This run uses the ASAP7 PDK with modified .lib files. The gates' delay, capacitance and power values were changed, so the results differ from those of the original ASAP7. The other PDK files (.lef, .gds, wire RC) are unchanged.

File: src/rtl/lif_neuron.sv
// Leaky integrate-and-fire neuron with saturating membrane, live threshold/leak, and a refractory lockout.
// Latency: one cycle from input to membrane/spike. Backpressure: ready_o low while refractory; inputs are dropped there.
module lif_neuron (
  input  logic       clk_i,
  input  logic       rst_i,
  input  logic       valid_i,
  input  logic [7:0] data_i,
  input  logic [7:0] threshold_i,
  input  logic [3:0] leak_i,
  input  logic [3:0] refractory_i,
  output logic       spike_o,
  output logic [7:0] membrane_o,
  output logic       ready_o,
  output logic [7:0] spike_count_o
);

  typedef enum logic {
    ST_INTEGRATE  = 1'b0,
    ST_REFRACTORY = 1'b1
  } state_t;

  state_t     r_state;
  logic [3:0] r_refr_cnt;
  logic [7:0] r_membrane;
  logic       r_spike;
  logic       r_ready;
  logic [7:0] r_spike_count;

  logic [8:0] w_leaked;
  logic [8:0] w_sum_raw;
  logic [7:0] w_sum;
  logic       w_fire;

  // Leak floors at zero and the add saturates at 255; 9 bits hold the worst case 255+255.
  always_comb begin
    w_leaked  = 9'd0;
    if (r_membrane > {4'b0000, leak_i}) begin
      w_leaked = {1'b0, r_membrane - {4'b0000, leak_i}};
    end
    w_sum_raw = w_leaked + {1'b0, (valid_i ? data_i : 8'd0)};
    w_sum     = w_sum_raw[8] ? 8'hFF : w_sum_raw[7:0];
    w_fire    = (r_state == ST_INTEGRATE) && (threshold_i != 8'd0) && (w_sum >= threshold_i);
  end

  always_ff @(posedge clk_i) begin
    if (rst_i) begin
      r_state       <= ST_INTEGRATE;
      r_refr_cnt    <= 4'd0;
      r_membrane    <= 8'd0;
      r_spike       <= 1'b0;
      r_ready       <= 1'b1;
      r_spike_count <= 8'd0;
    end else begin
      case (r_state)
        ST_INTEGRATE: begin
          if (w_fire) begin
            r_membrane    <= 8'd0;
            r_spike       <= 1'b1;
            r_spike_count <= r_spike_count + 8'd1;
            r_refr_cnt    <= refractory_i;
            if (refractory_i != 4'd0) begin
              r_state <= ST_REFRACTORY;
              r_ready <= 1'b0;
            end else begin
              r_state <= ST_INTEGRATE;
              r_ready <= 1'b1;
            end
          end else begin
            r_membrane <= w_sum;
            r_spike    <= 1'b0;
            r_state    <= ST_INTEGRATE;
            r_ready    <= 1'b1;
          end
        end
        ST_REFRACTORY: begin
          // Inputs are discarded here; the membrane stays clamped to zero and no leak applies.
          r_membrane <= 8'd0;
          r_spike    <= 1'b0;
          if (r_refr_cnt <= 4'd1) begin
            r_refr_cnt <= 4'd0;
            r_state    <= ST_INTEGRATE;
            r_ready    <= 1'b1;
          end else begin
            r_refr_cnt <= r_refr_cnt - 4'd1;
            r_state    <= ST_REFRACTORY;
            r_ready    <= 1'b0;
          end
        end
        default: begin
          r_state    <= ST_INTEGRATE;
          r_ready    <= 1'b1;
          r_membrane <= 8'd0;
          r_spike    <= 1'b0;
          r_refr_cnt <= 4'd0;
        end
      endcase
    end
  end

  assign spike_o       = r_spike;
  assign membrane_o    = r_membrane;
  assign ready_o       = r_ready;
  assign spike_count_o = r_spike_count;

endmodule
File: config.mk
export PLATFORM = asap7
export DESIGN_NAME = lif_neuron
export DESIGN_NICKNAME = d
export VERILOG_FILES = /design/src/rtl/lif_neuron.sv
export SDC_FILE = /design/constraint.sdc
export NUM_CORES = 1
export LEC_CHECK = 0
export ABC_AREA = 1
export BC_NLDM_LIB_FILES = /design/modified/asap7sc7p5t_AO_RVT_FF_nldm_211120.lib /design/modified/asap7sc7p5t_INVBUF_RVT_FF_nldm_220122.lib /design/modified/asap7sc7p5t_OA_RVT_FF_nldm_211120.lib /design/modified/asap7sc7p5t_SIMPLE_RVT_FF_nldm_211120.lib /design/modified/asap7sc7p5t_SEQ_RVT_FF_nldm_220123.lib
export BUFFER_PORTS_ARGS = -buffer_cell BUFx2_ASAP7_75t_R
export CORE_ASPECT_RATIO = 0.8
export CORE_MARGIN = 0.5
export CORE_UTILIZATION = 45
export CORNER = BC
export DETAILED_ROUTE_END_ITERATION = 7
export PLACE_DENSITY = 0.66
export SYNTH_ARGS = -nofsm -noshare
export SYNTH_HDL_FRONTEND = slang
export SYNTH_SLANG_ARGS = --single-unit
export TNS_END_PERCENT = 10
File: constraint.sdc
# times in ps, capacitances in fF
create_clock -name clk_i -period 860 [get_ports clk_i]
set_input_delay 129 -clock clk_i [delete_from_list [all_inputs] [get_ports clk_i]]
set_output_delay 129 -clock clk_i [all_outputs]
set_load 1 [all_outputs]
File: asap7_excerpts/config.mk
# From asap7/config.mk (excerpt)
# A value set with ?= is a default, which the design's own settings replace.
export DONT_USE_CELLS          = *x1p*_ASAP7* *xp*_ASAP7*
export DONT_USE_CELLS          += SDF* ICG*
export PLACE_DENSITY ?= 0.60
export MIN_ROUTING_LAYER       ?= M2
export MIN_CLK_ROUTING_LAYER   ?= M4
export MAX_ROUTING_LAYER       ?= M7
File: asap7_excerpts/tech.lef
# From asap7/lef/asap7_tech_1x_201209.lef (excerpt)
LAYER M2
  TYPE ROUTING ;
  DIRECTION HORIZONTAL ;
  WIDTH 0.018 ;
  PITCH 0.045 0.036 ;
END M2
LAYER M3
  TYPE ROUTING ;
  DIRECTION VERTICAL ;
  PITCH 0.036 ;
  WIDTH 0.018 ;
END M3
LAYER M4
  TYPE ROUTING ;
  DIRECTION HORIZONTAL ;
  PITCH 0.048 ;
  WIDTH 0.024 ;
END M4
LAYER M5
  TYPE ROUTING ;
  DIRECTION VERTICAL ;
  PITCH 0.048 ;
  WIDTH 0.024 ;
END M5
LAYER M6
  TYPE ROUTING ;
  DIRECTION HORIZONTAL ;
  PITCH 0.064 ;
  WIDTH 0.032 ;
END M6
LAYER M7
  TYPE ROUTING ;
  DIRECTION VERTICAL ;
  PITCH 0.064 ;
  WIDTH 0.032 ;
  TYPE ROUTING ;
  DIRECTION VERTICAL ;
END M7
# From asap7/lef/asap7sc7p5t_28_R_1x_220121a.lef (excerpt)
SITE asap7sc7p5t
  CLASS CORE ;
  SIZE 0.054 BY 0.270 ;
END asap7sc7p5t
File: asap7_excerpts/setRC.tcl
# From asap7/setRC.tcl (excerpt)
# kohm/um and fF/um, for estimates until the routed wires are extracted.
set_layer_rc -layer M2 -resistance 4.62311E-02 -capacitance 1.84542E-01
set_layer_rc -layer M3 -resistance 3.63251E-02 -capacitance 1.53955E-01
set_layer_rc -layer M4 -resistance 2.03083E-02 -capacitance 1.89434E-01
set_layer_rc -layer M5 -resistance 1.93005E-02 -capacitance 1.71593E-01
set_layer_rc -layer M6 -resistance 1.18619E-02 -capacitance 1.76146E-01
set_layer_rc -layer M7 -resistance 1.25311E-02 -capacitance 1.47030E-01
set_wire_rc -signal -resistance 3.23151E-02 -capacitance 1.73323E-01
set_wire_rc -clock -resistance 5.13971E-02 -capacitance 1.44549E-01
File: asap7_excerpts/modified/cells.lib
/* Modified .lib (not the original ASAP7 values) */
/* Excerpt of the modified library that the flow read. It holds, for a selection of cell families,
   the type with the most instances after synthesis of the first run. It also covers part of the
   worst setup path after layout of the first run. Some of that path's arcs have their delay table,
   with only the index points near the path's slews and loads. Of an arc's conditions, only those
   that set its delay on the path are kept. The other tables are samples, cut to their first index
   points. All files have the units and conditions of the first. Other cells, attributes and tables
   are omitted. */
/* /design/modified/asap7sc7p5t_AO_RVT_FF_nldm_211120.lib (modified) */
library (asap7sc7p5t_AO_RVT_FF_nldm_211120) {
  delay_model : table_lookup;
  capacitive_load_unit (1,ff);
  leakage_power_unit : "1pW";
  time_unit : "1ps";
  voltage_unit : "1V";
  input_threshold_pct_fall : 50;
  input_threshold_pct_rise : 50;
  nom_voltage : 0.77;
  output_threshold_pct_fall : 50;
  output_threshold_pct_rise : 50;
  slew_lower_threshold_pct_fall : 10;
  slew_lower_threshold_pct_rise : 10;
  slew_upper_threshold_pct_fall : 90;
  slew_upper_threshold_pct_rise : 90;
  lu_table_template (delay_template_7x7_x1) {
    variable_1 : input_net_transition;
    variable_2 : total_output_net_capacitance;
  }
  cell (AOI21x1_ASAP7_75t_R) {
    area : 0.11664;
    leakage_power () {
      value : 80.7926;
    }
    pin (Y) {
      direction : output;
      function : "(!A1 * !B) + (!A2 * !B)";
      timing () {
        related_pin : "A1";
        timing_sense : negative_unate;
        timing_type : combinational;
        cell_fall (delay_template_7x7_x1) {
          index_1 ("20, 40");
          index_2 ("1.44, 2.88, 5.76");
          values ( \
            "17.5158, 22.7111, 31.5266", \
            "22.1029, 28.9725, 40.1724" \
          );
        }
      }
    }
    pin (A1) {
      direction : input;
      capacitance : 1.11581;
    }
    pin (A2) {
      direction : input;
      capacitance : 0.980793;
    }
    pin (B) {
      direction : input;
      capacitance : 1.11746;
    }
  }
}
/* /design/modified/asap7sc7p5t_INVBUF_RVT_FF_nldm_220122.lib (modified) */
library (asap7sc7p5t_INVBUF_RVT_FF_nldm_211120) {
  lu_table_template (delay_template_7x7_x1) {
    variable_1 : input_net_transition;
    variable_2 : total_output_net_capacitance;
  }
  cell (BUFx3_ASAP7_75t_R) {
    area : 0.08748;
    pin (Y) {
      direction : output;
      function : "A";
      timing () {
        related_pin : "A";
        timing_sense : positive_unate;
        timing_type : combinational;
        cell_rise (delay_template_7x7_x1) {
          index_1 ("40, 80");
          index_2 ("11.52, 23.04");
          values ( \
            "44.4195, 59.8846", \
            "51.711, 67.269" \
          );
        }
      }
    }
    pin (A) {
      direction : input;
      capacitance : 0.776735;
    }
  }
  cell (BUFx6f_ASAP7_75t_R) {
    area : 0.1458;
    leakage_power () {
      value : 300.07;
    }
    pin (Y) {
      direction : output;
      function : "A";
    }
    pin (A) {
      direction : input;
      capacitance : 1.49314;
    }
  }
  cell (INVx1_ASAP7_75t_R) {
    area : 0.04374;
    leakage_power () {
      value : 27.7238;
    }
    pin (Y) {
      direction : output;
      function : "!A";
      timing () {
        related_pin : "A";
        timing_sense : negative_unate;
        timing_type : combinational;
        cell_rise (delay_template_7x7_x1) {
          index_1 ("20, 40, 80");
          index_2 ("2.88, 5.76");
          values ( \
            "27.1656, 40.0157", \
            "36.2348, 51.7285", \
            "48.7751, 69.6336" \
          );
        }
      }
    }
    pin (A) {
      direction : input;
      capacitance : 0.738413;
    }
  }
}
/* /design/modified/asap7sc7p5t_OA_RVT_FF_nldm_211120.lib (modified) */
library (asap7sc7p5t_OA_RVT_FF_nldm_211120) {
  lu_table_template (delay_template_7x7_x1) {
    variable_1 : input_net_transition;
    variable_2 : total_output_net_capacitance;
  }
  cell (OAI21x1_ASAP7_75t_R) {
    area : 0.11664;
    leakage_power () {
      value : 86.9959;
    }
    pin (Y) {
      direction : output;
      function : "(!A1 * !A2) + (!B)";
      timing () {
        related_pin : "A2";
        timing_sense : negative_unate;
        timing_type : combinational;
        cell_rise (delay_template_7x7_x1) {
          index_1 ("10, 20");
          index_2 ("11.52, 23.04");
          values ( \
            "40.742, 73.4414", \
            "43.4675, 76.1964" \
          );
        }
      }
    }
    pin (A1) {
      direction : input;
      capacitance : 1.36313;
    }
    pin (A2) {
      direction : input;
      capacitance : 1.18681;
    }
    pin (B) {
      direction : input;
      capacitance : 1.51678;
    }
  }
}
/* /design/modified/asap7sc7p5t_SIMPLE_RVT_FF_nldm_211120.lib (modified) */
library (asap7sc7p5t_SIMPLE_RVT_FF_nldm_250407) {
  lu_table_template (delay_template_7x7) {
    variable_1 : input_net_transition;
    variable_2 : total_output_net_capacitance;
  }
  power_lut_template (power_template_7x7) {
    variable_1 : input_transition_time;
    variable_2 : total_output_net_capacitance;
  }
  cell (AND2x2_ASAP7_75t_R) {
    area : 0.08748;
    cell_leakage_power : 91.3895;
    leakage_power () {
      value : 91.3895;
    }
    pin (Y) {
      direction : output;
      function : "(A * B)";
      timing () {
        related_pin : "A";
        timing_sense : positive_unate;
        timing_type : combinational;
        cell_rise (delay_template_7x7) {
          index_1 ("5, 10");
          index_2 ("1.44, 2.88, 5.76");
          values ( \
            "19.4975, 22.8361, 28.5951", \
            "20.7989, 24.1343, 29.8858" \
          );
        }
      }
    }
    pin (A) {
      direction : input;
      capacitance : 0.667322;
    }
    pin (B) {
      direction : input;
      capacitance : 0.680873;
    }
  }
  cell (FAx1_ASAP7_75t_R) {
    area : 0.20412;
    cell_leakage_power : 88.7123;
    leakage_power () {
      value : 88.7123;
    }
    pin (CON) {
      direction : output;
      function : "(!A * !B) + (!A * !CI) + (!B * !CI)";
      timing () {
        related_pin : "B";
        timing_sense : negative_unate;
        timing_type : combinational;
        when : "(A * !CI)";
        cell_fall (delay_template_7x7) {
          index_1 ("20, 40, 80");
          index_2 ("1.44, 2.88, 5.76");
          values ( \
            "21.6999, 28.3234, 41.265", \
            "27.3079, 34.9092, 48.0444", \
            "34.4913, 44.4192, 60.7406" \
          );
        }
      }
    }
    pin (SN) {
      direction : output;
      function : "(A * B * !CI) + (A * !B * CI) + (!A * B * CI) + (!A * !B * !CI)";
    }
    pin (A) {
      direction : input;
      capacitance : 2.51323;
    }
    pin (B) {
      direction : input;
      capacitance : 2.75764;
    }
    pin (CI) {
      direction : input;
      capacitance : 2.03109;
    }
  }
  cell (NAND2x1_ASAP7_75t_R) {
    area : 0.08748;
    cell_leakage_power : 57.688;
    leakage_power () {
      value : 57.688;
    }
    pin (Y) {
      direction : output;
      function : "(!A) + (!B)";
      timing () {
        related_pin : "B";
        timing_sense : negative_unate;
        timing_type : combinational;
        cell_fall (delay_template_7x7) {
          index_1 ("20, 40");
          index_2 ("0.72, 1.44, 2.88");
          values ( \
            "9.63388, 12.7471, 17.6945", \
            "11.5377, 15.7157, 22.2598" \
          );
        }
      }
      internal_power () {
        related_pin : "B";
        rise_power (power_template_7x7) {
          index_1 ("5, 10");
          index_2 ("0.72, 1.44");
          values ( \
            "0.305611, 0.334131", \
            "0.278735, 0.303479" \
          );
        }
      }
    }
    pin (A) {
      direction : input;
      capacitance : 1.17609;
    }
    pin (B) {
      direction : input;
      capacitance : 1.1778;
    }
  }
  cell (NOR2x1_ASAP7_75t_R) {
    area : 0.08748;
    cell_leakage_power : 42.6618;
    leakage_power () {
      value : 42.6618;
    }
    pin (Y) {
      direction : output;
      function : "(!A * !B)";
      timing () {
        related_pin : "B";
        timing_sense : negative_unate;
        timing_type : combinational;
        cell_rise (delay_template_7x7) {
          index_1 ("40, 80");
          index_2 ("0.72, 1.44, 2.88");
          values ( \
            "16.5419, 21.7524, 30.1494", \
            "21.0123, 27.8342, 38.9196" \
          );
        }
      }
      internal_power () {
        related_pin : "B";
        rise_power (power_template_7x7) {
          index_1 ("5, 10, 20");
          index_2 ("0.72, 1.44");
          values ( \
            "0.60026, 0.614132", \
            "0.584837, 0.596341", \
            "0.582112, 0.587949" \
          );
        }
      }
    }
    pin (A) {
      direction : input;
      capacitance : 1.05676;
    }
    pin (B) {
      direction : input;
      capacitance : 1.07106;
    }
  }
  cell (OR4x1_ASAP7_75t_R) {
    area : 0.10206;
    cell_leakage_power : 60.0953;
    leakage_power () {
      value : 60.0953;
    }
    pin (Y) {
      direction : output;
      function : "(A) + (B) + (C) + (D)";
      timing () {
        related_pin : "A";
        timing_sense : positive_unate;
        timing_type : combinational;
        cell_rise (delay_template_7x7) {
          index_1 ("5, 10");
          index_2 ("0.72, 1.44");
          values ( \
            "17.6209, 21.2592", \
            "20.1386, 23.7813" \
          );
        }
      }
    }
    pin (A) {
      direction : input;
      capacitance : 0.630653;
    }
    pin (B) {
      direction : input;
      capacitance : 0.589099;
    }
    pin (C) {
      direction : input;
      capacitance : 0.587841;
    }
    pin (D) {
      direction : input;
      capacitance : 0.605225;
    }
  }
  cell (XOR2x2_ASAP7_75t_R) {
    area : 0.16038;
    cell_leakage_power : 97.7864;
    leakage_power () {
      value : 97.7864;
    }
    pin (Y) {
      direction : output;
      function : "(A * !B) + (!A * B)";
      timing () {
        related_pin : "A";
        timing_sense : non_unate;
        timing_type : combinational;
        cell_rise (delay_template_7x7) {
          index_1 ("5, 10, 20");
          index_2 ("1.44, 2.88");
          values ( \
            "40.6047, 45.149", \
            "43.1839, 47.7355", \
            "47.6696, 52.2251" \
          );
        }
      }
    }
    pin (A) {
      direction : input;
      capacitance : 0.995826;
    }
    pin (B) {
      direction : input;
      capacitance : 1.08174;
    }
  }
}
/* /design/modified/asap7sc7p5t_SEQ_RVT_FF_nldm_220123.lib (modified) */
library (asap7sc7p5t_SEQ_RVT_FF_nldm_220123) {
  lu_table_template (delay_template_7x7) {
    variable_1 : input_net_transition;
    variable_2 : total_output_net_capacitance;
  }
  power_lut_template (passive_power_template_7x1) {
    variable_1 : input_transition_time;
  }
  cell (DFFHQNx1_ASAP7_75t_R) {
    area : 0.2916;
    leakage_power () {
      value : 108.503;
    }
    pin (QN) {
      direction : output;
      function : "IQN";
      timing () {
        related_pin : "CLK";
        timing_sense : non_unate;
        timing_type : rising_edge;
        cell_fall (delay_template_7x7) {
          index_1 ("10, 20, 40, 80");
          index_2 ("0.72, 1.44, 2.88");
          values ( \
            "57.0307, 63.0659, 72.8306", \
            "61.6191, 67.6559, 77.4103", \
            "68.2645, 74.2828, 84.0349", \
            "77.0032, 83.0267, 92.7734" \
          );
        }
      }
    }
    pin (CLK) {
      direction : input;
      capacitance : 0.454149;
      internal_power () {
        when : "(!D * !QN)";
        fall_power (passive_power_template_7x1) {
          index_1 ("5, 10, 20");
          values ( \
            "1.09491, 1.08607, 1.0782" \
          );
        }
      }
    }
    pin (D) {
      direction : input;
      capacitance : 0.540574;
    }
    ff (IQN,IQNN) {
      clocked_on : "CLK";
      next_state : "!D";
    }
  }
}
The following results are with the modified .lib, not the original.
# [Word level (Yosys, flattened, before mapping)]
# Index checks and enable logic that the tools add are counted.
[totals] latch_bits=0 mem_bits_ro=0 word_cells=38 inputBits=27 register_bits=23 n_memories=0 mem_bits_rw=0
[classes] n_eq_ne=1 shift=0 order_cmp=3 bitwise=1 multipliers=0 div=0 n_mux=18 add_sub_neg=4 reduce_logical=5
[op_table] operator="8-bit two-way mux" count=4
[op_table] operator="8-bit case mux with 2 select lines" count=1
[op_table] operator="9-bit by 8-bit adder with 9-bit output" count=1
[op_table] operator="8-bit by 1-bit adder with 8-bit output (second input constant)" count=1
[op_table] operator="8-bit >= comparator" count=1
[op_table] operator="8-bit by 4-bit > comparator with 1-bit output" count=1
[op_table] operator="4-bit two-way mux" count=2
[op_table] operator="4-bit case mux with 2 select lines" count=1
[op_table] operator="8-bit nonzero test" count=1
[op_table] operator="8-bit by 4-bit subtractor with 8-bit output" count=1
[op_table] operator="1-bit two-way mux" count=7
[op_table] operator="1-bit case mux with 2 select lines" count=3
[op_table] operator="4-bit by 1-bit <= comparator with 1-bit output (second input constant)" count=1
[op_table] operator="4-bit nonzero test" count=1
[op_table] operator="4-bit by 1-bit subtractor with 4-bit output (second input constant)" count=1
[op_table] operator="1-bit logical AND" count=2
[op_table] operator="2-bit inequality test (second input constant)" count=1
[op_table] operator="2-bit AND reduction" count=1
[op_table] operator="1-bit inverter" count=1

# [Logic depth before layout (Yosys ltp)]
# Gate-level depths: netlist of the first run.
[depth] word_depth=8 ltp_mapped=23

# [Worst setup path before layout of the first run]
# Ideal clock, no wire load.
[synth_path] path_type="input port to flip-flop" startpoint="in leak_i[1]" endpoint="reg r_spike_count[0], in the netlist spike_count_o[0]" slack_ps=153.3 t_arrival_ps=684.0 cell_stages=23 n_path_buf=1 setup_ps=22.7 path_cell_list="INVx1 -> FAx1 -> INVx1 -> FAx1 -> XNOR2x2 -> INVx1 -> NOR3x1 -> INVx1 -> NAND2x1 -> NOR2x1 -> AOI21x1 -> NAND2x1 -> INVx1 -> OAI21x1 -> INVx1 -> OAI21x1 -> NOR2x1 -> NAND2x1 -> NOR2x1 -> OAI21x1 -> BUFx6f -> NOR2x1 -> NOR2x2"
[synth_via] elab_chain_cells=7 word_cells_on_any_way=8 classes_between="add/sub: 2; order compare: 2; mux: 2; reduce/logical: 2"
[synth_lines] element="start, declared" line_no="9" text="input logic [3:0] leak_i,"
[synth_lines] element="8-bit by 4-bit subtractor with 8-bit output or 8-bit by 4-bit > comparator with 1-bit output (tied branches)" line_no="38, 37"
[synth_lines] element="8-bit two-way mux *" line_no="37" text="if (r_membrane > {4'b0000, leak_i}) begin"
[synth_lines] element="9-bit by 8-bit adder with 9-bit output *" line_no="40" text="w_sum_raw = w_leaked + {1'b0, (valid_i ? data_i : 8'd0)};"
[synth_lines] element="8-bit two-way mux *" line_no="41" text="w_sum = w_sum_raw[8] ? 8'hFF : w_sum_raw[7:0];"
[synth_lines] element="8-bit >= comparator *" line_no="42" text="w_fire = (r_state == ST_INTEGRATE) && (threshold_i != 8'd0) && (w_sum >= threshold_i);"
[synth_lines] element="1-bit logical AND *" line_no="42"
[synth_lines] element="2-bit AND reduction (no source line) *"
[synth_lines] element="end signal, assigned" line_no="59" text="r_spike_count <= r_spike_count + 8'd1;"
[synth_lines] element="end, declared" line_no="27" text="logic [7:0] r_spike_count;"
# Mark *: on every way between the ends. The rest lies on a longest branch, timed or not.
# A chain may end at the register's enable or synchronous reset.

# [Final worst setup path of the first run]
[layout_path] startpoint="reg r_membrane[1], in the netlist membrane_o[1]" endpoint="reg r_membrane[0], in the netlist membrane_o[0]"
[layout_via] elab_chain_cells=8 word_cells_on_any_way=9 classes_between="add/sub: 2; order compare: 2; mux: 4; reduce/logical: 1"
[layout_lines] element="start, declared" line_no="24" text="logic [7:0] r_membrane;"
[layout_lines] element="start signal, assigned" line_no="69" text="r_membrane <= w_sum;"
[layout_lines] element="8-bit by 4-bit subtractor with 8-bit output or 8-bit by 4-bit > comparator with 1-bit output (tied branches)" line_no="38, 37"
[layout_lines] element="8-bit two-way mux *" line_no="37"
[layout_lines] element="9-bit by 8-bit adder with 9-bit output *" line_no="40"
[layout_lines] element="8-bit two-way mux *" line_no="41"
[layout_lines] element="8-bit >= comparator" line_no="42"
[layout_lines] element="1-bit logical AND" line_no="42"
[layout_lines] element="8-bit two-way mux *" line_no="56" text="if (w_fire) begin"
[layout_lines] element="8-bit case mux with 2 select lines *" line_no="54" text="case (r_state)"
# Marked as above.

# [Cells and area after synthesis of the first run, for the excerpt's cell types]
[synth_cell_usage] cell="NAND2x1" count=63 area_um2=5.511
[synth_cell_usage] cell="INVx1" count=58 area_um2=2.537
[synth_cell_usage] cell="NOR2x1" count=51 area_um2=4.461
[synth_cell_usage] cell="OAI21x1" count=38 area_um2=4.432
[synth_cell_usage] cell="AOI21x1" count=26 area_um2=3.033
[synth_cell_usage] cell="DFFHQNx1" count=23 area_um2=6.707
[synth_cell_usage] cell="AND2x2" count=18 area_um2=1.575
[synth_cell_usage] cell="XOR2x2" count=14 area_um2=2.245
[synth_cell_usage] cell="FAx1" count=3 area_um2=0.612
[synth_cell_usage] cell="BUFx6f" count=3 area_um2=0.437
[synth_cell_usage] cell="OR4x1" count=2 area_um2=0.204
[synth_cell_usage] cell="BUFx3" count=1 area_um2=0.087
[synth_cell_usage] cell="other types (16)" count=66 area_um2=8.763
[synth_cell_usage] cell="total" count=366 area_um2=40.605

# [Worst setup path after layout of the first run, arc by arc]
# Extracted parasitics: loads include the wires, and delays are computed at the effective capacitance, not at the whole load.
[layout_path_start] path_type="flip-flop to flip-flop" launch_clock_arrival_ps=53.0
[layout_path_arcs] cell="DFFHQNx1" arc="CLK->QN" edges="rise->fall" input_wire_delay_ps=0.0 in_slew_ps=39.8 output_load_fF=2.47 arc_delay_ps=81.0 t_out_ps=134.1
[layout_path_arcs] cell="INVx1" arc="A->Y" edges="fall->rise" input_wire_delay_ps=0.3 in_slew_ps=39.1 output_load_fF=3.59 arc_delay_ps=39.5 t_out_ps=173.9
[layout_path_arcs] cell="FAx1" arc="B->CON" edges="rise->fall" input_wire_delay_ps=0.4 in_slew_ps=51.7 output_load_fF=3.20 arc_delay_ps=39.1 t_out_ps=213.4
[layout_path_arcs] cell="INVx1" arc="A->Y" edges="fall->rise" input_wire_delay_ps=0.3 in_slew_ps=50.6 output_load_fF=3.74 arc_delay_ps=44.5 t_out_ps=258.2
[layout_path_arcs] cell="FAx1" arc="CI->SN" edges="rise->rise" input_wire_delay_ps=0.2 in_slew_ps=57.8 output_load_fF=5.15 arc_delay_ps=103.6 t_out_ps=362.1
[layout_path_arcs] cell="NOR3x1" arc="B->Y" edges="rise->fall" input_wire_delay_ps=0.6 in_slew_ps=121.9 output_load_fF=2.36 arc_delay_ps=47.7 t_out_ps=410.4
[layout_path_arcs] cell="NOR2x1" arc="A->Y" edges="fall->rise" input_wire_delay_ps=0.2 in_slew_ps=53.4 output_load_fF=2.53 arc_delay_ps=28.7 t_out_ps=439.3
[layout_path_arcs] cell="AOI21x1" arc="A1->Y" edges="rise->fall" input_wire_delay_ps=0.2 in_slew_ps=38.0 output_load_fF=3.71 arc_delay_ps=31.4 t_out_ps=470.9
[layout_path_arcs] cell="AOI21x1" arc="A1->Y" edges="fall->rise" input_wire_delay_ps=0.4 in_slew_ps=41.4 output_load_fF=7.43 arc_delay_ps=48.6 t_out_ps=519.8
[layout_path_arcs] cell="BUFx3" arc="A->Y" edges="rise->rise" input_wire_delay_ps=0.6 in_slew_ps=76.5 output_load_fF=16.07 arc_delay_ps=55.9 t_out_ps=576.4
[layout_path_arcs] cell="AOI21x1" arc="A2->Y" edges="rise->fall" input_wire_delay_ps=2.7 in_slew_ps=57.9 output_load_fF=2.49 arc_delay_ps=24.9 t_out_ps=604.0
[layout_path_arcs] cell="NAND2x1" arc="A->Y" edges="fall->rise" input_wire_delay_ps=0.2 in_slew_ps=33.6 output_load_fF=1.27 arc_delay_ps=22.2 t_out_ps=626.3
[layout_path_arcs] cell="NAND2x1" arc="B->Y" edges="rise->fall" input_wire_delay_ps=0.1 in_slew_ps=23.6 output_load_fF=1.22 arc_delay_ps=12.2 t_out_ps=638.7
[layout_path_arcs] cell="AOI21x1" arc="B->Y" edges="fall->rise" input_wire_delay_ps=0.1 in_slew_ps=15.7 output_load_fF=1.13 arc_delay_ps=17.5 t_out_ps=656.3
[layout_path_arcs] cell="NOR2x1" arc="B->Y" edges="rise->fall" input_wire_delay_ps=0.1 in_slew_ps=20.9 output_load_fF=1.31 arc_delay_ps=15.9 t_out_ps=672.3
[layout_path_arcs] cell="OAI21x1" arc="A2->Y" edges="fall->rise" input_wire_delay_ps=0.1 in_slew_ps=19.3 output_load_fF=20.90 arc_delay_ps=68.5 t_out_ps=740.9
[layout_path_arcs] cell="NAND3x2" arc="A->Y" edges="rise->fall" input_wire_delay_ps=2.4 in_slew_ps=145.9 output_load_fF=9.15 arc_delay_ps=40.4 t_out_ps=783.7
[layout_path_arcs] cell="NOR2x1" arc="B->Y" edges="fall->rise" input_wire_delay_ps=0.5 in_slew_ps=66.9 output_load_fF=0.76 arc_delay_ps=19.9 t_out_ps=804.1
[layout_capture] t_arrival_ps=804.2 required_ps=898.4 slack_ps=94.2

The following results are with the modified .lib, not the original.
==> flow_summary.yaml, run 1 <==
placement:
  portBuffers: 44
  gp_congestion: 0.5296
  hpwlAfterDp_um: 598
  dp_cells: 466
  dpl-instance-area_um2: 44.79
sta:
  finalSetupTns_ps: 0
  timing.fmax_mhz: 1306
  finalMaxSlewViolations: 0
  finClkSkew_ps: 4.928
  fin_crit_sh_pct: 89.04
  worst_pin_slew_ps: 164.9
  slew_headroom_pct: 48.48
  rsz0062_at_grt: "false"
  hold_viol: 0
  setup_violations: 0
  period_needed_ps: 765.8
routing:
  wire_per_inst_um: 1.455
  wirelength_um: 684
  drt-initial-drc-count: 40
  ant_nets: 0
  drc_errors: 0
  dr.pass1.iters: 2
  vias: 2818
  viasPerCell: 5.996
synth:
  synth_area_leaders: "DFFHQNx1, NAND2x1, NOR2x1, OAI21x1, AOI21x1"
  syn_inst: 366
  synth_nets: 396
  ys_seq_elements: 23
  ys_types: 28
  yosysTopAreaCell: "DFFHQNx1"
  synth_ff_type: "DFFHQNx1"
  syn_area_um2: 40.61
  syn_area_per_cell_um2: 0.1109
  async_flop_share_pct: 0
  ys_seq_area_share_pct: 16.52
  ys_warn_count: 1
  yosysTopAreaCellShare_pct: 16.52
critical_path:
  r2r_slack_ps: 94
  cp_max_fo: 15
  required_ps: 898
  reg2reg_depth: 17
  reg2reg_to: "membrane_o[0]"
  critPathLaunchType: "flop"
  endpoint: "membrane_o[0]"
  end_kind: "flop"
  timing.rr.start: "membrane_o[1]"
  cp_data_arrival_time_ps: 804
  startpoint: "membrane_o[1]"
  worstSetupPathType: "flop to flop"
global_route:
  grt_max_degree: 16
  grt-ovfl-total: 0
  track_usage_pct: 8.096
  grt_pass1_wl_mm: 1.175
  grt_pass1_vias: 2731
layout:
  antennaDiodeCount: 0
  finalNetCount: 439
  fin_util_pct: 51.13
  fin_cells: 470
  synthToLayoutAreaGrowth_pct: 10.99
  drive_gt1_share_pct: 28.68
  n_fill_cell: 500
  fin_area_um2: 45.07
cts:
  cts_tree: "done"
  clock-sinks: 23
  cts-root-buf: "BUFx2"
  cts_hold_buf: 0
  cts_setup_buffers: 0
  clock_path_buffers: 2
  clk_pin_slew_ps: 43
  numCtsBuffers: 3
  clk_latency_ps: 55
  cts_resized: 0
  htree_levels: 1
die:
  initial_utilization_pct: 46.07
  die_y_um: 9.496
  fp-row-count: 31
  core_area_um2: 88.14
  ios: 45
  die_w_um: 11.62
  dieArea_um2: 110.3
run_status:
  status: "complete, no violations"
job:
  cap_violations: 0
power_and_ir_drop:
  p_leak_nw: 23.63
  vdd_ir_drop_max_uv: 3668
  power.density_nw_per_um2: 12400
min_path:
  hold_path_class: "input port to flop"
==> state kept, by name (all words and copies together) (netlist names) <==
name / count
membrane_o: 8
spike_count_o: 8
spike_o: 1
ready_o: 1
r_state: 1
r_refr_cnt: 4
==> logic make-up (layout without fill, tap and decap cells) <==
kind of cell    after synthesis  in the layout  synth area share, %
compound gates               78             78                22.30
xor+xnor                     21             21                8.330
fa+ha+maj                     6              6                2.478
buf+inv                      73            115                9.731
flops                        23             23                16.52
simple gates                165            165                40.65
==> final cells by class <==
cell class / count / area (um^2) / area share, %
inverter: 65 / 2.945 / 6.535
timing repair buffer: 46 / 3.383 / 7.506
clock inverter: 1 / 0.05832 / 0.1294
sequential: 23 / 6.707 / 14.88
clock buffer: 3 / 0.2187 / 0.4853
multi-input combinational: 270 / 29.95 / 66.45
tap: 62 / 1.808 / 4.012
==> power breakdown <==
group	total (mW)	internal (mW)	leakage, nW	switching [mW]
combinational	0.433	0.175	20.8	0.258
clock	0.0185	0.00660	0.178	0.0119
sequential	0.107	0.0923	2.68	0.0152
total	0.559	0.274	23.6	0.285
==> cells in the final DEF, fill, tap and decap left out <==
cell type	Yosys	routed
AND2x2	18	18
AND3x1	2	2
AO22x1	4	4
AOI21x1	26	26
BUFx2	3	47
BUFx3	1	2
DFFHQNx1	23	23
FAx1	3	3
INVx1	58	58
INVx2	7	8
MAJx2	3	3
NAND2x1	63	63
NAND2x2	2	2
NAND3x1	12	12
NAND3x2	1	1
NOR2x1	51	51
NOR2x2	7	7
NOR3x1	6	6
OA21x2	9	9
OAI21x1	38	38
OAI22x1	1	1
OR3x1	1	1
OR4x1	2	2
XNOR2x2	6	6
XOR2x1	1	1
XOR2x2	14	14
==> cell usage after synthesis, drive strengths merged, types with 4 or more instances <==
master,number
NOR3,6
INV,65
XNOR2,6
OAI21,38
NOR2,58
NAND2,65
XOR2,15
AND2,18
NAND3,13
DFFHQN,23
AO22,4
OA21,9
BUF,8
AOI21,26
==> metal layers <==
metal | up-vias | routed length, um | track usage, %
M7 | - | 0 | 0
M6 | 0 | 0 | 0
M5 | 0 | 21 | 1.858
M4 | 24 | 41 | 1.629
M3 | 103 | 294 | 14.36
M2 | 1480 | 327 | 21.57
M1 | 1211 | - | -
==> how the worst min path moves through the flow <==
stage                          start          endpoint  slack, ps  cells after the start
finish                         rst_i  spike_count_o[6]         93                      2
global route                   rst_i  spike_count_o[6]         92                      2
CTS                            rst_i  spike_count_o[1]         93                      2
detailed placement  spike_count_o[2]  spike_count_o[2]         92                      3
global placement       r_refr_cnt[3]     r_refr_cnt[3]         92                      3
floorplan              r_refr_cnt[3]     r_refr_cnt[3]         88                      3
==> stage by stage <==
step | hold slack [ps] | total power [mW] | setup slack, ps
floorplan | 87.55 | 0.5088 | 153.3
global placement | 91.92 | 0.5421 | 61.80
detailed placement | 92.47 | 0.5441 | 49.13
CTS | 93.18 | 0.5617 | 90.87
global route | 92.36 | 0.5818 | 57.41
finish | 93.26 | 0.5589 | 94.24
==> worst max-delay path: stages, from the launching register on <==
cell      delay [ps]
DFFHQNx1          81
INVx1             39
FAx1              39
INVx1             44
FAx1             104
NOR3x1            48
NOR2x1            29
AOI21x1           31
AOI21x1           49
BUFx3             56
AOI21x1           25
NAND2x1           22
NAND2x1           12
AOI21x1           18
NOR2x1            16
OAI21x1           69
NAND3x2           40
NOR2x1            20
No activity file was read; power rests on OpenSTA's default activity.
==> inputs of run 2 (changes only) <==
Settings changed: ABC_AREA 1 to 0, PLACE_DENSITY 0.66 to 0.67.
The following results are with the modified .lib, not the original.
==> run 2 against run 1 <==
- via count is 5.8% lower
- combinational power down 22%
- global-route usage increased by 0.57 points
- first-iteration DRC count grew 15%
- power down 16%
- utilization increased by 1.6 points
- wire length shrank 8.0%
- register-to-register slack worse by 32 ps
- sequential cell count unchanged
- largest cell class unchanged
- largest power group unchanged
==> flow_summary.yaml, run 2 <==
routing:
  viasPerCell: 6.966
  drc_errors: 0
  drt-initial-drc-count: 46
  wl_m2_um: 298
  vias: 2654
  routed-wl-m3_um: 266
  dr.pass1.iters: 4
  wire_per_inst_um: 1.651
  wirelength_um: 629
  ant_nets: 0
  route.m4.wl_um: 48
placement:
  portBuffers: 44
  gp_congestion: 0.5470
  hpwlAfterDp_um: 512.5
  dp_cells: 377
global_route:
  grt_pass1_wl_mm: 1.048
  grt-ovfl-total: 0
  track_usage_pct: 8.666
  grt_max_degree: 14
  grt_pass1_vias: 2414
synth:
  yosysTopAreaCellShare_pct: 20.34
  ys_seq_elements: 23
  synth_ff_type: "DFFHQNx1"
  synth_common_cells: "INVx1, DFFHQNx1, NAND2x1, OR3x1"
  syn_area_um2: 32.97
  ys_warn_count: 1
  ys_types: 39
  ys_seq_area_share_pct: 20.34
  syn_inst: 279
  synth_area_leaders: "DFFHQNx1, OAI21x1, NAND2x1, OA21x2, XNOR2x2"
  yosysMostFrequentCell: "INVx1"
  yosysTopAreaCell: "DFFHQNx1"
  synth_nets: 309
  async_flop_share_pct: 0
  syn_area_per_cell_um2: 0.1182
cts:
  clk_latency_ps: 55
  clock_path_buffers: 2
  cts_tree: "done"
  clock-sinks: 23
  cts_setup_buffers: 0
  numCtsBuffers: 3
  cts-root-buf: "BUFx2"
  htree_levels: 1
  cts_resized: 0
  cts_hold_buf: 0
  clk_pin_slew_ps: 39
sta:
  fin_crit_sh_pct: 92.71
  finClkSkew_ps: 4.165
  timing.fmax_mhz: 1254
  finalMaxSlewViolations: 0
  period_needed_ps: 797.3
  rsz0062_at_grt: "false"
  slew_headroom_pct: 57.61
  hold_viol: 0
  holdWs_ps: 75.33
  worst_pin_slew_ps: 135.6
  finalSetupTns_ps: 0
  setup_violations: 0
power_and_ir_drop:
  power.density_nw_per_um2: 12350
  power_uw: 468.1
  p_leak_nw: 21.45
  vdd_ir_drop_max_uv: 2102
layout:
  antennaDiodeCount: 0
  mostFrequentLayoutCells: "BUFx2, INVx1, DFFHQNx1"
  n_fill_cell: 410
  drive_gt1_share_pct: 40.92
  fin_util_pct: 52.76
  final_common_cell: "BUFx2"
  fin_cells: 381
  finalNetCount: 356
  synthToLayoutAreaGrowth_pct: 14.99
die:
  fp-row-count: 28
  initial_utilization_pct: 45.88
  ios: 45
  dieArea_um2: 91.47
  die_y_um: 8.655
  die_w_um: 10.57
  core_area_um2: 71.85
critical_path:
  worstSetupPathType: "flop to flop"
  cp_data_arrival_time_ps: 838
  required_ps: 901
  critPathLaunchType: "flop"
  end_kind: "flop"
  cp_max_fo: 13
min_path:
  hold_path_class: "flop to flop"
run_status:
  status: "complete, no violations"
job:
  cap_violations: 0
==> run 2: layer usage <==
| layer | up-vias | part of all wire [%] | GRT usage (%) |
|---|---|---|---|
| M1 | 1073 | - | - |
| M2 | 1399 | 47 | 23.98 |
| M3 | 152 | 42 | 14.37 |
| M4 | 30 | 7.6 | 2.418 |
| M5 | 0 | 2.5 | 1.611 |
| M6 | 0 | 0 | 0 |
| M7 | - | 0 | 0 |
==> run 2: final timing paths <==
check                   start                to  slack [ps]  cells after the start
max             membrane_o[3]  spike_count_o[0]          63                     17
max reg2reg     membrane_o[3]  spike_count_o[0]          63                     17
min reg2reg  spike_count_o[5]  spike_count_o[5]          75                      1
min          spike_count_o[5]  spike_count_o[5]          75                      1
==> run 2: layout make-up <==
type,count,area [um^2],area share (%)
Inverter,35,1.531,4.038
Timing Repair Buffer,54,4.141,10.92
Clock buffer,4,0.2916,0.7692
Sequential cell,23,6.707,17.69
Tap cell,56,1.633,4.308
Multi-Input combinational cell,209,23.61,62.27
==> run 2: power by group <==
part,total (mW),switching (mW),internal (mW)
clock network,0.0196,0.0117,0.00795
logic,0.336,0.147,0.188
registers,0.113,0.0181,0.0947
==> run 2: per-stage QoR <==
step	setup slack (ps)	area, um^2
after detailed placement	10.26	37.62
final	62.69	37.91
after floorplan	26.86	32.97
after global routing	42.93	37.91
after CTS	66.15	37.91
after global placement	23.32	37.62
==> run 2: logic make-up after synthesis <==
group / count (synthesis) / synth area share (%)
compound gates: 86 / 30.69
xor+xnor: 17 / 8.359
fa+ha+maj: 10 / 4.644
simple gates: 96 / 27.91
buf+inv: 47 / 8.050
flops: 23 / 20.34
==> run 2: worst max-delay path: stages, from the launching register on <==
cell	delay, ps
DFFHQNx1	107
XOR2x1	52
AND4x1	52
OAI21x1	21
NAND2x1	26
FAx1	34
INVx1	36
MAJx2	30
AOI22x1	11
AO21x2	43
AND4x2	29
OR3x1	71
OR4x1	69
MAJx2	28
NAND3x1	19
OR2x2	70
XNOR2x2	56
AND2x2	21
==> inputs of run 3 (changes only) <==
==> constraint.sdc (replaced) <==
# times in ps, capacitances in fF
create_clock -name clk_i -period 860 [get_ports clk_i]
set_input_delay 86 -clock clk_i [delete_from_list [all_inputs] [get_ports clk_i]]
set_output_delay 86 -clock clk_i [all_outputs]
set_load 1 [all_outputs]
The following results are with the modified .lib, not the original.
==> run 3 against run 2 <==
- combinational power down 1%
- sequential power about the same
- sequential share of layout area up 0.12 points
- via count down 0.60%
- critical path depth up 3
- fmax down 3.8%
- cell area down 0.65%
- die area unchanged
- cell count down 0.52%
- global-route usage down 0.099 points
- critical endpoint is now spike_count_o[5]
==> flow_summary.yaml, run 3 (same netlist as run 2, synthesis figures left out) <==
cts:
  cts_setup_buffers: 0
  cts-root-buf: "BUFx2"
  cts_resized: 0
  clk_latency_ps: 56
  numCtsBuffers: 3
  clock_path_buffers: 2
  clock-sinks: 23
  clk_pin_slew_ps: 42
  cts_tree: "done"
  htree_levels: 1
  cts_hold_buf: 0
placement:
  dp_cells: 375
  gp_congestion: 0.5578
  hpwlAfterDp_um: 519.4
  portBuffers: 44
layout:
  finalNetCount: 354
  drive_gt1_share_pct: 40.56
  synthToLayoutAreaGrowth_pct: 14.24
  fin_cells: 379
  antennaDiodeCount: 0
  mostFrequentLayoutCells: "BUFx2, INVx1, DFFHQNx1"
  final_common_cell: "BUFx2"
critical_path:
  slowest_delay_ps: 81
  cp_max_fo: 13
  required_ps: 903
  cp_top_family: "simple AND/OR/NAND/NOR gates"
  critPathLaunchType: "flop"
  end_kind: "flop"
  path_buf_inv: 3
  path_cells: "INVx1 -> FAx1 -> AO21x1 -> AO21x1 -> OAI21x1 -> NAND2x1 -> FAx1 -> INVx1 -> MAJx2 -> AOI22x1 -> AO21x2 -> AND4x2 -> OR3x1 -> OR4x1 -> MAJx2 -> NAND3x1 -> OR2x2 -> BUFx3 -> OAI21x1 -> AOI21x1"
  slowest_stage: "DFFHQNx1"
  worstSetupPathType: "flop to flop"
  cp_data_arrival_time_ps: 871
sta:
  hold_viol: 0
  fin_crit_sh_pct: 96.36
  rsz0062_at_grt: "false"
  worst_pin_slew_ps: 134.8
  setup_violations: 0
  period_needed_ps: 828.7
  timing.fmax_mhz: 1207
  slew_headroom_pct: 57.86
  finClkSkew_ps: 4.820
  finalMaxSlewViolations: 0
  finalSetupTns_ps: 0
global_route:
  grt_pass1_wl_mm: 1.040
  grt_pass1_vias: 2412
  grt-ovfl-total: 0
  grt_max_degree: 14
  track_usage_pct: 8.567
routing:
  dr.pass1.iters: 4
  vias: 2638
  wirelength_um: 633
  wire_per_inst_um: 1.670
  ant_nets: 0
  drc_errors: 0
  drt-initial-drc-count: 87
  viasPerCell: 6.960
die:
  ios: 45
  core_area_um2: 71.85
  dieArea_um2: 91.47
  die_w_um: 10.57
  fp-row-count: 28
  initial_utilization_pct: 45.88
  die_y_um: 8.655
job:
  cap_violations: 0
power_and_ir_drop:
  vdd_ir_drop_max_uv: 2275
  combPwrFrac_pct: 71.9
  netSwitchingPower_uw: 178.3
  clkPwrFrac_pct: 4.1
  p_sw_share_pct: 38.58
  p_leak_nw: 21.16
  seqPwrFrac_pct: 24.0
  power.density_nw_per_um2: 12270
  p_int_uw: 283.9
run_status:
  status: "complete, no violations"
min_path:
  hold_path_class: "input port to flop"
run 3: cell types whose count changed in the layout (fill, tap and decap cells not counted):
cell | previous run | this run
BUFx2 | 48 | 47
BUFx3 | 9 | 8
BUFx6f | 1 | 0
INVx2 | 0 | 1
run 3: layout make-up:
cell class | instances | area (um^2)
clock buffers | 3 | 0.2187
clock inverters | 1 | 0.05832
multi-input cells | 209 | 23.61
fillers | 397 | 34.19
inverters | 35 | 1.531
repair buffers | 52 | 3.907
well taps | 56 | 1.633
flip-flops and latches | 23 | 6.707
run 3: routing by layer:
layer / GRT usage, % / routed length [um] / share of wire, %
M2: 23.33 / 297 / 47
M3: 14.64 / 275 / 43
M4: 2.373 / 49 / 7.7
M5: 1.473 / 11 / 1.7
M6: 0 / 0 / 0
M7: 0 / 0 / 0
run 3: power groups by stage:
stage / combinational (mW) / clock (mW) / sequential, mW
4_1_cts: 0.332 / 0.0189 / 0.111
3_5_place_dp: 0.331 / 0 / 0.114
3_3_place_gp: 0.330 / 0 / 0.114
2_1_floorplan: 0.299 / 0 / 0.108
6_report: 0.332 / 0.0188 / 0.111
5_1_grt: 0.344 / 0.0200 / 0.112
run 3: final timing paths:
check                                 startpoint               end  slack, ps  cells after the start
worst min-delay path                       rst_i     r_refr_cnt[3]         50                      2
worst max register to register     membrane_o[1]  spike_count_o[5]         31                     20
worst max-delay path               membrane_o[1]  spike_count_o[5]         31                     20
worst min register to register  spike_count_o[5]  spike_count_o[5]         76                      1
run 3: worst reg2reg max path, stage by stage, from the launching register on:
cell and delay [ps]:
DFFHQNx1 81, INVx1 34, FAx1 43, AO21x1 36, AO21x1 33, OAI21x1 18, NAND2x1 26, FAx1 34
INVx1 38, MAJx2 31, AOI22x1 11, AO21x2 43, AND4x2 30, OR3x1 73, OR4x1 70, MAJx2 27
NAND3x1 28, OR2x2 74, BUFx3 54, OAI21x1 13, AOI21x1 19
run 3: per-stage QoR:
step                utilization [%]  setup slack, ps  total power, mW  hold WS (ps)  instance area (um^2)
finish                        52.41            31.30           0.4622         50.47                 37.66
global route                  52.41            6.363           0.4763         46.76                 37.66
CTS                           52.41            35.29           0.4622         49.32                 37.66
detailed placement            52.03            21.01           0.4445         70.15                 37.38
global placement              52.03            34.74           0.4436         70.74                 37.38
floorplan                         -            62.86           0.4078         65.21                 32.97
